### config.mk
export PLATFORM = ihp-sg13g2
export DESIGN_NAME = serial_tx_piso
export DESIGN_NICKNAME = d
export VERILOG_FILES = /design/src/rtl/serial_tx_piso.sv
export SDC_FILE = /design/constraint.sdc
export NUM_CORES = 1
export LEC_CHECK = 0
export BUFFER_PORTS_ARGS = -buffer_cell sg13g2_buf_2
export CAP_MARGIN = 20
export CORE_AREA = 24 24 87 90
export CTS_BUF_LIST = sg13g2_buf_8
export DETAILED_ROUTE_END_ITERATION = 12
export DIE_AREA = 0 0 111 114
export GPL_ROUTABILITY_DRIVEN = 0
export HOLD_SLACK_MARGIN = 0.08
export PLACE_DENSITY = 0.45
export SYNTH_ARGS = -nofsm -noshare
export SYNTH_HDL_FRONTEND = slang
export SYNTH_SLANG_ARGS = --single-unit
### constraint.sdc
create_clock -name clock -period 1.13 [get_ports clock]
set_input_delay 0.0565 -clock clock [delete_from_list [all_inputs] [get_ports clock]]
set_output_delay 0.0565 -clock clock [all_outputs]
set_load 0.02 [all_outputs]
### src/rtl/serial_tx_piso.sv
`default_nettype none
// ============================================================================
// Module      : serial_tx_piso
// Description : Parallel-in/serial-out transmitter. Accepts one WIDTH-bit word
//               over a valid/ready handshake, then shifts it out one bit per
//               clock together with a frame strobe (sframe) and a last-bit
//               strobe (slast).
// Ports       : clock      - system clock, rising edge
//               clearb     - asynchronous active-low reset
//               load_valid - producer has a word on load_data
//               load_data  - word to send, sampled on the accepting edge
//               load_ready - transmitter can accept a word this cycle (comb.)
//               abort      - synchronous frame cancel
//               sdata      - serial data bit (registered, 0 when idle)
//               sframe     - high while sdata carries a frame bit (registered)
//               slast      - high during the final bit of a frame (registered)
//               busy       - frame in progress, identical to sframe
// Revision    : 1.0 - initial release
// ============================================================================
module serial_tx_piso #(
  parameter int WIDTH     = 8,
  parameter bit MSB_FIRST = 1'b1
) (
  input  logic             clock,
  input  logic             clearb,
  input  logic             load_valid,
  input  logic [WIDTH-1:0] load_data,
  output logic             load_ready,
  input  logic             abort,
  output logic             sdata,
  output logic             sframe,
  output logic             slast,
  output logic             busy
);

  localparam int              c_CW     = $clog2(WIDTH);
  localparam logic [c_CW-1:0] c_LAST   = c_CW'(WIDTH - 1);
  localparam logic [c_CW-1:0] c_PENULT = c_CW'(WIDTH - 2);

  typedef enum logic [0:0] {
    IDLE  = 1'b0,
    SHIFT = 1'b1
  } state_t;

  state_t            r_state, w_state_nxt;
  logic [c_CW-1:0]   r_cnt, w_cnt_nxt;
  logic [WIDTH-1:0]  r_shift, w_shift_nxt;
  logic              r_sdata, w_sdata_nxt;
  logic              r_sframe, w_sframe_nxt;
  logic              r_slast, w_slast_nxt;

  logic              w_at_last;
  logic              w_accept;
  logic              w_first_bit;
  logic              w_next_bit;
  logic [WIDTH-1:0]  w_load_rest;
  logic [WIDTH-1:0]  w_shift_rest;

  // The first bit goes straight to the sdata register on the accepting edge;
  // the shift register only holds the bits still to be sent, aligned so the
  // next one always sits at the outgoing end.
  generate
    if (MSB_FIRST) begin : g_msb_first
      assign w_first_bit  = load_data[WIDTH-1];
      assign w_load_rest  = {load_data[WIDTH-2:0], 1'b0};
      assign w_next_bit   = r_shift[WIDTH-1];
      assign w_shift_rest = {r_shift[WIDTH-2:0], 1'b0};
    end else begin : g_lsb_first
      assign w_first_bit  = load_data[0];
      assign w_load_rest  = {1'b0, load_data[WIDTH-1:1]};
      assign w_next_bit   = r_shift[0];
      assign w_shift_rest = {1'b0, r_shift[WIDTH-1:1]};
    end
  endgenerate

  assign w_at_last = (r_state == SHIFT) && (r_cnt == c_LAST);

  // Gated by clearb so nothing can look acceptable while reset is asserted.
  assign load_ready = clearb & ~abort & ((r_state == IDLE) | w_at_last);
  assign w_accept   = load_valid & load_ready;

  always_comb begin
    w_state_nxt  = r_state;
    w_cnt_nxt    = r_cnt;
    w_shift_nxt  = r_shift;
    w_sdata_nxt  = 1'b0;
    w_sframe_nxt = 1'b0;
    w_slast_nxt  = 1'b0;

    if (abort) begin
      w_state_nxt = IDLE;
      w_cnt_nxt   = '0;
      w_shift_nxt = '0;
    end else if (w_accept) begin
      // Covers both a start from IDLE and a back-to-back start in the
      // slast cycle; WIDTH >= 2 so bit 0 is never also the last bit.
      w_state_nxt  = SHIFT;
      w_cnt_nxt    = '0;
      w_shift_nxt  = w_load_rest;
      w_sdata_nxt  = w_first_bit;
      w_sframe_nxt = 1'b1;
    end else if (r_state == SHIFT) begin
      if (w_at_last) begin
        w_state_nxt = IDLE;
        w_cnt_nxt   = '0;
        w_shift_nxt = '0;
      end else begin
        w_cnt_nxt    = r_cnt + 1'b1;
        w_shift_nxt  = w_shift_rest;
        w_sdata_nxt  = w_next_bit;
        w_sframe_nxt = 1'b1;
        w_slast_nxt  = (r_cnt == c_PENULT);
      end
    end
  end

  always_ff @(posedge clock or negedge clearb) begin
    if (!clearb) begin
      r_state  <= IDLE;
      r_cnt    <= '0;
      r_shift  <= '0;
      r_sdata  <= 1'b0;
      r_sframe <= 1'b0;
      r_slast  <= 1'b0;
    end else begin
      r_state  <= w_state_nxt;
      r_cnt    <= w_cnt_nxt;
      r_shift  <= w_shift_nxt;
      r_sdata  <= w_sdata_nxt;
      r_sframe <= w_sframe_nxt;
      r_slast  <= w_slast_nxt;
    end
  end

  assign sdata  = r_sdata;
  assign sframe = r_sframe;
  assign slast  = r_slast;
  assign busy   = r_sframe;

endmodule
`default_nettype wire

* Word-level counts from Yosys, hierarchy flattened
Index checks and enable logic that the tools add are counted.
** Operators by class
- Div/mod/pow operators :: 0
- Order comparisons :: 0
- Equal/unequal tests :: 2
- Reduce and logical (&&, ||, !) cells :: 2
- Multiply operators :: 0
- Shift operators :: 0
- Multiplexer cells :: 20
- Bitwise operators :: 6
- $add $sub $neg :: 1
** Operators with widths (number)
- $mux W8 :: 4
- $mux W1 :: 12
- $mux W3 :: 4
- $eq A3 B3 Y1 const B :: 2
- $add A3 B1 Y3 const B :: 1
- $and A1 B1 Y1 :: 3
- $reduce_bool A3 Y1 :: 1
- $not A1 Y1 :: 2
- $logic_and A1 B1 Y1 :: 1
- $or A1 B1 Y1 :: 1
** Word-level totals
- Register bits after elaboration :: 14
- Bits in writable memories :: 0
- Logic and storage cells :: 36
- Bits in read-only memories :: 0
- Memories :: 0
- Latch bits :: 0
- Output and inout port bits :: 5

* Depth between registers and ports, before layout
Gate-level depths: netlist of the first run.
- Word-level depth :: 7
- Depth in mapped cells :: 4
- Depth with buffers taken out :: 4

* Least setup slack after synthesis of the first run
OpenSTA, ideal clock, no wires.
- Kind :: flip-flop to flip-flop
- Start :: reg busy (netlist name)
- End :: reg r_shift[2]
- Setup slack :: 0.261 ns
- Stages on the path, launching flop included :: 5
- Period minus slack after synthesis :: 0.869 ns
- Required time :: 1.000 ns
- Path buffers :: 0
- Arrival time :: 0.740 ns
- Path through :: dfrbpq_1 -> nand2b_1 -> nor2b_1 -> a22oi_1 -> o21ai_1
** RTL lines
- end signal: assignment :: RTL line 128 : r_shift <= w_shift_nxt;
- end: declaration :: RTL line 47 : logic [WIDTH-1:0] r_shift, w_shift_nxt;

* Worst setup path after layout of the first run
- Start :: reg r_cnt[0]
- End :: reg r_shift[5]
** On the way
- Word-level cells in the longest chain between the ends :: 7
** RTL lines
- start: declaration :: RTL line 46 : logic [c_CW-1:0] r_cnt, w_cnt_nxt;
- start signal: assignment :: RTL line 127 : r_cnt <= w_cnt_nxt;
- $eq A3 B3 Y1 (*) :: RTL line 76 : assign w_at_last = (r_state == SHIFT) && (r_cnt == c_LAST);
- $logic_and A1 B1 Y1 (*) :: RTL line 76
- $or A1 B1 Y1 :: RTL line 79 : assign load_ready = clearb & ~abort & ((r_state == IDLE) | w_at_last);
- $and A1 B1 Y1 :: RTL line 79
- $and A1 B1 Y1 :: RTL line 80 : assign w_accept = load_valid & load_ready;
- $mux W8 :: RTL line 94 : end else if (w_accept) begin
- $mux W8 :: RTL line 90 : if (abort) begin
Mark *: on every way between the ends. The rest lies on a longest branch, timed or not. The select of a mux whose other input is x is not followed.
A chain may end at the register's enable or synchronous reset.

==> flow_summary.yaml, run 1 <==
floorplanning:
  rows: 16
  tap_cells: 0
  die_h_um: 114
  start_util_pct: 28.1
  die_w_um: 111
  core-area_sq_um: 3800
  io_pins: 17
  die_area_sq_um: 12700
sta:
  worst_pin_slew_ps: 288
  maxSlewHeadroom_pct: 88.5
  period_minus_slack_ps: 933
  clock_skew_ps: 0.599
  rsz0062_at_grt: "false"
  final.setup.tns_ps: 0
  finalMaxSlewViolations: 0
  max_freq_mhz: 1070
  finalSetupViolations: 0
  period_share_pct: 82.5
  finalHoldViolations: 0
  drv_fanout: 0
logic_synthesis:
  syn_area_sq_um: 1070
  yosysSeqAreaShare_pct: 59.5
  synthCells: 63
  synth_nets: 75
  synth_seq_cells: 13
  synth_cell_types: 18
  yosys_warnings: 1
  synth.avg_cell_area_sq_um: 17.0
grt:
  antenna_found_initial: 0
  track_usage_pct: 2.42
  grt_overflow: 0
  grt_pass1_wl_um: 3230
  grt_max_degree: 9
  grt_pass1_vias: 541
clocking:
  ctsLongestPathBuffers: 2
  cts-buffers-inserted: 3
  clock_sinks: 13
  cts_tree: "done"
  holdBufCountCts: 0
  cts_resized: 0
  cts_root_buffer: "buf_8"
  cts_setup_buffers: 0
  htree_levels: 1
  clk_pin_slew_worst_paths_ps: 30
  clock_latency_ps: 130
worst_setup_path:
  path_buf_inv: 0
  start_kind: "flip-flop"
  slowest_delay_ps: 290
  path_class: "flip-flop to flip-flop"
  critPathRequiredTime_ps: 1130
  crit_cells: 4
  crit_arrival_ps: 930
  endpoint_kind: "flip-flop"
  r2r-end: "r_shift[5]"
  worstPathMaxFanout: 7
  cp_cell_sequence: "nand3_1, nor2b_1, a22oi_1, o21ai_1"
  r2r.worst_path.cells: 4
  r2r-start: "r_cnt[0]"
  reg2reg_slack_ps: 200
  crit_family: "simple AND/OR/NAND/NOR gates"
  crit_path_end: "r_shift[5]"
  startpoint: "r_cnt[0]"
  crit_slowest_cell: "nor2b_1"
layout:
  syn2layout_area_growth_pct: 21.4
  drive_above_1_share_pct: 26.2
  postLayoutCoreUtil_pct: 34.2
  nNetsFinal: 97
  final_area_sq_um: 1300
  diodes: 0
  num-fill-cells: 255
power:
  power.switching_w: 0.000159
  p_clk_share_pct: 30.2
  power.density_nw_per_um2: 793
  ir_worst_vdd_mv: 3.37
  p_leak_nw: 161
  internal_power_w: 0.000871
  power_frac_comb_pct: 6.1
  swShare_pct: 15.4
  seqPwrFrac_pct: 63.7
placed_design:
  placed_area_sq_um: 1220
  io_buffers: 16
  dpl.hpwl_um: 1530
detailed_routing:
  viasPerCell: 5.79
  drt_iter0_markers: 56
  num_vias: 486
  ant_nets: 0
  wl_per_cell_um: 23.2
  drc: 0
  firstDrtPassIters: 4
  wirelength_um: 1950
status:
  status: "finished clean"
min_path:
  hold_depth: 3
  hp-start: "load_data[2]"
  worst_hold_path_type: "input pin to flip-flop"
job:
  max_cap_viol_count: 0
-- layer usage --
metal,vias to the layer above,wire length (um),GRT usage (%)
Metal1,268,-,-
Metal5,-,0,0
Metal2,216,1070,6.48
Metal4,0,9,0
Metal3,2,868,3.61
-- final cells by class --
type,instances,area [sq um],area share [%]
Sequential cell,13,637,49.0
Multi-Input combinational cell,39,372,28.6
Timing Repair Buffer,18,160,12.3
Clock buffer,3,70.8,5.45
Inverter,10,54.4,4.19
Clock inverter,1,5.44,0.419
-- stage by stage --
stage	setup WS, ps	total power [W]	hold slack [ps]	instances
after global routing	55.2	0.00107	95.5	84
after global placement	222	0.000725	232	80
after floorplan	261	0.000691	109	63
after CTS	198	0.00104	96.0	84
final	197	0.00103	99.4	84
after detailed placement	210	0.000726	234	80
-- layout by cell type (no fill, tap or decap) --
cell type	netlist	final
nand2_2	1	1
and2_1	1	1
nand2_1	3	3
nand2b_1	2	2
buf_8	0	3
inv_1	10	11
dfrbpq_1	13	13
nand3b_1	1	1
nor2b_1	1	1
a21oi_2	1	1
nand3_1	1	1
buf_2	0	16
o21ai_1	10	10
nor3_2	1	1
a22oi_1	6	6
nor3_1	1	1
nor2_1	4	4
nand4_1	1	1
buf_1	1	2
a21oi_1	5	5
-- flip-flops by register name, summed over array words and instances (netlist names) --
name / flops
sdata: 1
r_shift: 7
busy: 1
slast: 1
r_cnt: 3
-- power by group through the flow --
stage | Clock (W) | Combinational (W) | Sequential, W
finish | 0.000311 | 0.0000631 | 0.000656
global placement | 0 | 0.0000644 | 0.000661
global route | 0.000336 | 0.0000719 | 0.000657
CTS | 0.000315 | 0.0000645 | 0.000656
floorplan | 0 | 0.0000283 | 0.000662
detailed placement | 0 | 0.0000642 | 0.000661
-- kinds of logic (layout without fill, tap and decap cells) --
group	after synthesis	in the layout	share of synthesized area, %
buffers and inverters	11	32	5.76
AO/OA/AOI/OAI	22	22	20.2
flip-flops	13	13	59.5
AND/OR/NAND/NOR	17	17	14.6
-- synth_stat cells, drive strengths merged --
cell | n | share of area [%]
a22oi | 6 | 6.1
o21ai | 10 | 8.5
nand2b | 2 | 1.7
nor2b | 1 | 0.85
buf | 1 | 0.68
and2 | 1 | 0.85
inv | 10 | 5.1
nand4 | 1 | 1.0
nor3 | 2 | 2.4
nand3 | 1 | 0.85
a21oi | 6 | 5.6
nor2 | 4 | 2.7
nand3b | 1 | 1.2
dfrbpq | 13 | 60
nand2 | 4 | 3.1
-- tightest hold or removal path, cell delays in order --
cell and delay, ps:
buf_2 60, inv_1 30, o21ai_1 50
-- how the worst min path moves through the flow --
stage                       endpoint  slack, ps
after floorplan             r_cnt[1]        110
after global placement    r_shift[1]        230
after detailed placement  r_shift[3]        230
after CTS                 r_shift[3]        100
after global routing      r_shift[3]        100
final                     r_shift[3]        100
No activity file was read; power rests on OpenSTA's default activity.
==> inputs of run 2 (changes only) <==
--- a/config.mk
+++ b/config.mk
@@ -5,6 +5,7 @@
 export SDC_FILE = /design/constraint.sdc
 export NUM_CORES = 1
 export LEC_CHECK = 0
+export ABC_AREA = 1
 export BUFFER_PORTS_ARGS = -buffer_cell sg13g2_buf_2
 export CAP_MARGIN = 20
 export CORE_AREA = 24 24 87 90
@@ -13,7 +14,7 @@
 export DIE_AREA = 0 0 111 114
 export GPL_ROUTABILITY_DRIVEN = 0
 export HOLD_SLACK_MARGIN = 0.08
-export PLACE_DENSITY = 0.45
+export PLACE_DENSITY = 0.52
 export SYNTH_ARGS = -nofsm -noshare
 export SYNTH_HDL_FRONTEND = slang
 export SYNTH_SLANG_ARGS = --single-unit
==> constraint.sdc (replaced) <==
create_clock -name clock -period 1 [get_ports clock]
set_input_delay 0.05 -clock clock [delete_from_list [all_inputs] [get_ports clock]]
set_output_delay 0.05 -clock clock [all_outputs]
set_load 0.02 [all_outputs]
==> run 2 against run 1 <==
Sequential power rose by 16%. Combinational power rose by 110%. Utilization rose by 7.7 points. Register-to-register slack got worse by 120 ps. Clock skew rose by 2.4 ps. Via count rose by 31%. Power rose by 21%. Critical path depth rose by 4. Flip-flop and latch count did not move. Critical path type unchanged. Critical endpoint is now r_shift[3].
==> flow_summary.yaml, run 2 <==
detailed_routing:
  ant_nets: 0
  viasPerCell: 5.53
  firstDrtPassIters: 4
  wirelength_um: 2600
  drc: 0
  num_vias: 636
  drt_iter0_markers: 31
  wl_per_cell_um: 22.6
clocking:
  ctsLongestPathBuffers: 2
  clock_sinks: 13
  cts_tree: "done"
  holdBufCountCts: 0
  cts_resized: 0
  cts_root_buffer: "buf_8"
  cts-buffers-inserted: 3
  cts_setup_buffers: 0
  clock_latency_ps: 130
  clk_pin_slew_worst_paths_ps: 30
  htree_levels: 1
layout:
  diodes: 0
  final_cells: 115
  reg.largest.list: "r_shift (7), r_cnt (3)"
  num-fill-cells: 258
  syn2layout_area_growth_pct: 19.3
  final_area_sq_um: 1590
  nNetsFinal: 128
  largest_reg_flops: 7
  final_cell_mix: "buf_2 (20), nand2_1 (17), nand2_2 (13)"
  drive_above_1_share_pct: 35.7
  final_common_cell: "buf_2"
  postLayoutCoreUtil_pct: 41.8
  regMostFlops: "r_shift"
floorplanning:
  tap_cells: 0
  rows: 16
  io_pins: 17
  start_util_pct: 35.1
  die_w_um: 111
  die_area_sq_um: 12700
  core-area_sq_um: 3800
  die_h_um: 114
placed_design:
  dpl.hpwl_um: 2010
  dp.cells: 111
  io_buffers: 16
  placed_area_sq_um: 1500
job:
  max_cap_viol_count: 0
logic_synthesis:
  synth_cell_types: 19
  synth_nets: 101
  synth.avg_cell_area_sq_um: 15.0
  yosysSeqAreaShare_pct: 47.8
  netlist_top_cells_count: "nand2_1 (17), dfrbpq_1 (13), nand2_2 (13)"
  synthCells: 89
  synth_seq_cells: 13
  syn_area_sq_um: 1330
  yosysTopAreaCellShare_pct: 47.8
  synth_most_common_cell: "nand2_1"
  synth.area.top_cells: "dfrbpq_1 (48%), nand2_2 (11%), nand2_1 (9.3%)"
  synth_ff_type: "dfrbpq_1"
  yosys_warnings: 1
  synth_top_cell_by_area: "dfrbpq_1"
min_path:
  worst_hold_path_type: "input pin to flip-flop"
worst_setup_path:
  r2r-end: "r_shift[3]"
  startpoint: "r_cnt[1]"
  cp_cell_sequence: "nand3_1, nand2_2, nand3_1, buf_2, nand3_1, nand2_1, nand2_1, nand2_2"
  worstPathMaxFanout: 8
  crit_slowest_cell: "dfrbpq_2"
  cp_common_cell: "nand3_1"
  r2r.worst_path.cells: 8
  crit_path_end: "r_shift[3]"
  critPathRequiredTime_ps: 1010
  path_class: "flip-flop to flip-flop"
  slowest_delay_ps: 200
  endpoint_kind: "flip-flop"
  reg2reg_slack_ps: 80
  crit_arrival_ps: 940
  start_kind: "flip-flop"
  r2r-start: "r_cnt[1]"
grt:
  grt_overflow: 0
  grt_pass1_vias: 666
  antenna_found_initial: 0
  grt_max_degree: 9
  grt_pass1_wl_um: 4030
  track_usage_pct: 3.10
power:
  power_w: 0.00124
  ir_worst_vdd_mv: 5.11
  p_leak_nw: 142
  power.density_nw_per_um2: 781
sta:
  period_minus_slack_ps: 923
  drv_fanout: 0
  worst_pin_slew_ps: 236
  finalHoldViolations: 0
  max_freq_mhz: 1080
  clock_skew_ps: 2.96
  period_share_pct: 92.3
  finalMaxSlewViolations: 0
  maxSlewHeadroom_pct: 90.6
  finalSetupViolations: 0
status:
  status: "finished clean"
[run 2: worst max-delay path, delay by kind of cell (launching register included)]
kind | cells | cell delay [ps]
buffers and inverters | 1 | 150
DFF | 1 | 200
and+or+nand+nor | 7 | 460
[run 2: layout make-up]
cell class,instances,area [sq um],share of cell area (%)
flip-flops and latches,13,639,40.1
multi-input cells,66,599,37.6
repair buffers,25,225,14.1
clock buffers,3,70.8,4.45
inverters,7,52.6,3.31
clock inverters,1,5.44,0.342
[run 2: how the worst min path moves through the flow]
stage	startpoint	slack [ps]	cells past startpoint	endpoint
floorplan	clearb	150	0	busy
global placement	load_data[0]	230	3	r_shift[1]
detailed placement	load_data[0]	240	3	r_shift[1]
CTS	load_data[0]	80	3	r_shift[1]
global route	load_data[0]	90	3	r_shift[1]
finish	load_data[0]	90	3	r_shift[1]
[run 2: per-layer routing]
layer | vias up | wire length, um | GRT usage (%)
Metal3 | 9 | 1150 | 4.80
Metal4 | 0 | 114 | 0
Metal1 | 351 | - | -
Metal2 | 276 | 1330 | 8.02
Metal5 | - | 0 | 0
[run 2: report_power, final]
part / switching, W / internal (W) / total [W]
registers: 0.0000138 / 0.000744 / 0.000758
logic: 0.0000740 / 0.0000564 / 0.000130
clock network: 0.000129 / 0.000224 / 0.000354
total: 0.000217 / 0.00103 / 0.00124
[run 2: cells by family after synthesis]
logic type | synth area share (%)
compound gates | 2.04
buf+inv | 7.35
flops | 47.8
simple gates | 42.9
[run 2: stage by stage]
stage	setup slack [ps]	hold slack, ps	TNS [ps]
after floorplan	1.41	147	0
after global placement	69.3	228	0
after detailed placement	43.9	239	0
after CTS	34.4	83.6	0
after global routing	-10.4	94.8	-19.5
final	77.4	91.4	0
==> inputs of run 3 (changes only) <==
--- a/config.mk
+++ b/config.mk
@@ -8,13 +8,15 @@
 export ABC_AREA = 1
 export BUFFER_PORTS_ARGS = -buffer_cell sg13g2_buf_2
 export CAP_MARGIN = 20
+export CELL_PAD_IN_SITES_DETAIL_PLACEMENT = 1
+export CELL_PAD_IN_SITES_GLOBAL_PLACEMENT = 1
 export CORE_AREA = 24 24 87 90
 export CTS_BUF_LIST = sg13g2_buf_8
 export DETAILED_ROUTE_END_ITERATION = 12
 export DIE_AREA = 0 0 111 114
 export GPL_ROUTABILITY_DRIVEN = 0
 export HOLD_SLACK_MARGIN = 0.08
-export PLACE_DENSITY = 0.52
+export PLACE_DENSITY = 0.65
 export SYNTH_ARGS = -nofsm -noshare
 export SYNTH_HDL_FRONTEND = slang
 export SYNTH_SLANG_ARGS = --single-unit
==> run 3 against run 2 <==
Sequential share of layout area shrank 0.83 points. Register-to-register slack gained 20 ps. Final cell count grew 1.7%. Non-clock buffer count grew 2. Combinational power grew 5%. Worst hold slack lost 1.2 ps. Clock power grew 1%. Critical path depth is the same. Routed wire length grew 7.6%. Die area is the same. Highest routed layer unchanged.
==> flow_summary.yaml, run 3 (same netlist as run 2, synthesis figures left out) <==
layout:
  regMostFlops: "r_shift"
  final_cells: 117
  final_cell_mix: "buf_2 (18), nand2_1 (17), nand2_2 (13)"
  diodes: 0
  syn2layout_area_growth_pct: 22.2
  nNetsFinal: 130
  regArea_sq_um: 640
  num-fill-cells: 292
  multi_input_area_sq_um: 599
  largest_reg_flops: 7
  reg.largest.list: "r_shift (7), r_cnt (3)"
  final_common_cell: "buf_2"
  drive_above_1_share_pct: 35.0
worst_setup_path:
  slowest_delay_ps: 190
  reg2reg_slack_ps: 90
  crit_slowest_cell: "dfrbpq_1"
  r2r-end: "r_shift[6]"
  start_kind: "flip-flop"
  worstPathMaxFanout: 8
  cp_common_cell: "nand2_2"
  r2r-start: "r_cnt[2]"
  path_buf_inv: 2
  critPathRequiredTime_ps: 1010
  cp_cell_sequence: "nand3_1, nand2_2, nand3_1, nand3b_1, buf_8, inv_8, nand2_2, nand2_2"
  r2r.worst_path.cells: 8
  crit_arrival_ps: 920
  crit_family: "simple AND/OR/NAND/NOR gates"
  path_class: "flip-flop to flip-flop"
  endpoint_kind: "flip-flop"
power:
  power_w: 0.00125
  power.switching_w: 0.000223
  p_leak_nw: 131
  swShare_pct: 17.8
  ir_worst_vdd_mv: 16.7
  seqPwrFrac_pct: 60.5
  p_clk_share_pct: 28.6
  internal_power_w: 0.00103
  power.density_nw_per_um2: 769
  power_frac_comb_pct: 10.9
clocking:
  cts_tree: "done"
  cts-buffers-inserted: 3
  clock_latency_ps: 130
  htree_levels: 1
  cts_root_buffer: "buf_8"
  clk_pin_slew_worst_paths_ps: 30
  ctsLongestPathBuffers: 2
  clock_sinks: 13
sta:
  period_minus_slack_ps: 906
  finalHoldViolations: 0
  maxSlewHeadroom_pct: 91.1
  drv_fanout: 0
  rsz0062_at_grt: "false"
  period_share_pct: 90.6
  finalMaxSlewViolations: 0
  worst_hold_slack_ps: 90.2
  worst_pin_slew_ps: 223
  final.setup.tns_ps: 0
  finalSetupViolations: 0
  clock_skew_ps: 3.10
  max_freq_mhz: 1100
grt:
  grt_overflow: 0
  antenna_found_initial: 0
  grt_max_degree: 9
  track_usage_pct: 3.39
  grt_pass1_wl_um: 4590
  grt_pass1_vias: 737
floorplanning:
  die_h_um: 114
  start_util_pct: 35.1
  rows: 16
  die_area_sq_um: 12700
  core-area_sq_um: 3800
  io_pins: 17
  tap_cells: 0
  die_w_um: 111
detailed_routing:
  drc: 0
  wl_per_cell_um: 23.9
  viasPerCell: 5.51
  routed-wl-metal3_um: 1200
  wl_metal2_um: 1580
  wirelength_um: 2790
  dr_wl_metal4_um: 16
  drt_iter0_markers: 21
  num_vias: 645
  ant_nets: 0
  dr.max_layer_used: "Metal4"
  firstDrtPassIters: 4
placed_design:
  io_buffers: 16
  dpl.hpwl_um: 2220
  dp.cells: 112
min_path:
  hp-start: "load_data[0]"
  hold_depth: 3
  min_to: "r_shift[1]"
  worst_hold_path_type: "input pin to flip-flop"
job:
  max_cap_viol_count: 0
status:
  status: "finished clean"
[run 3: worst max-delay path by stage]
stage,end,slack [ps],startpoint,cells after the start
final,r_shift[6],90,r_cnt[2],8
after global routing,r_shift[6],6,r_cnt[2],8
after CTS,r_shift[4],40,r_cnt[0],8
after detailed placement,r_shift[6],60,r_cnt[0],8
after global placement,r_shift[5],70,r_cnt[0],8
after floorplan,r_shift[7],1,busy,8
[run 3: tightest hold or removal path: cells and delay by family]
kind / cells / cell delay [ps]
simple gates: 1 / 40
buf+inv: 1 / 60
compound gates: 1 / 40
[run 3: layout make-up]
type	instances	share of cell area, %
Clock buffer	3	4.34
Clock inverter	1	0.334
Inverter	7	3.23
Multi-Input combinational cell	66	36.7
Sequential cell	13	39.3
Timing Repair Buffer	27	16.0
[run 3: repair_timing]
item,CTS,global route
endpoints found under the setup margin,0,6
hold endpoints to repair,0,0
setup buffers,0,1
hold buffers,0,0
gates resized for setup,0,4
[run 3: through the flow]
step / cell area, sq um / setup WS [ps] / util [%]
final: 1630 / 94.1 / 42.8
after global routing: 1630 / 6.19 / 42.8
after CTS: 1610 / 42.9 / 42.5
after detailed placement: 1540 / 58.6 / 40.5
after global placement: 1540 / 68.3 / 40.5
after floorplan: 1330 / 1.41 / -
[run 3: layer usage]
| layer | up-vias | global-route usage (%) |
|---|---|---|
| Metal1 | 361 | - |
| Metal2 | 280 | 8.83 |
| Metal3 | 4 | 5.20 |
| Metal4 | 0 | 0 |
| Metal5 | - | 0 |
[run 3: power by group through the flow]
| stage | registers, W | logic [W] | clock network, W |
|---|---|---|---|
| after floorplan | 0.000764 | 0.0000792 | 0 |
| after global placement | 0.000763 | 0.000135 | 0 |
| after detailed placement | 0.000763 | 0.000137 | 0 |
| after CTS | 0.000756 | 0.000138 | 0.000368 |
| after global routing | 0.000759 | 0.000155 | 0.000384 |
| final | 0.000757 | 0.000137 | 0.000358 |
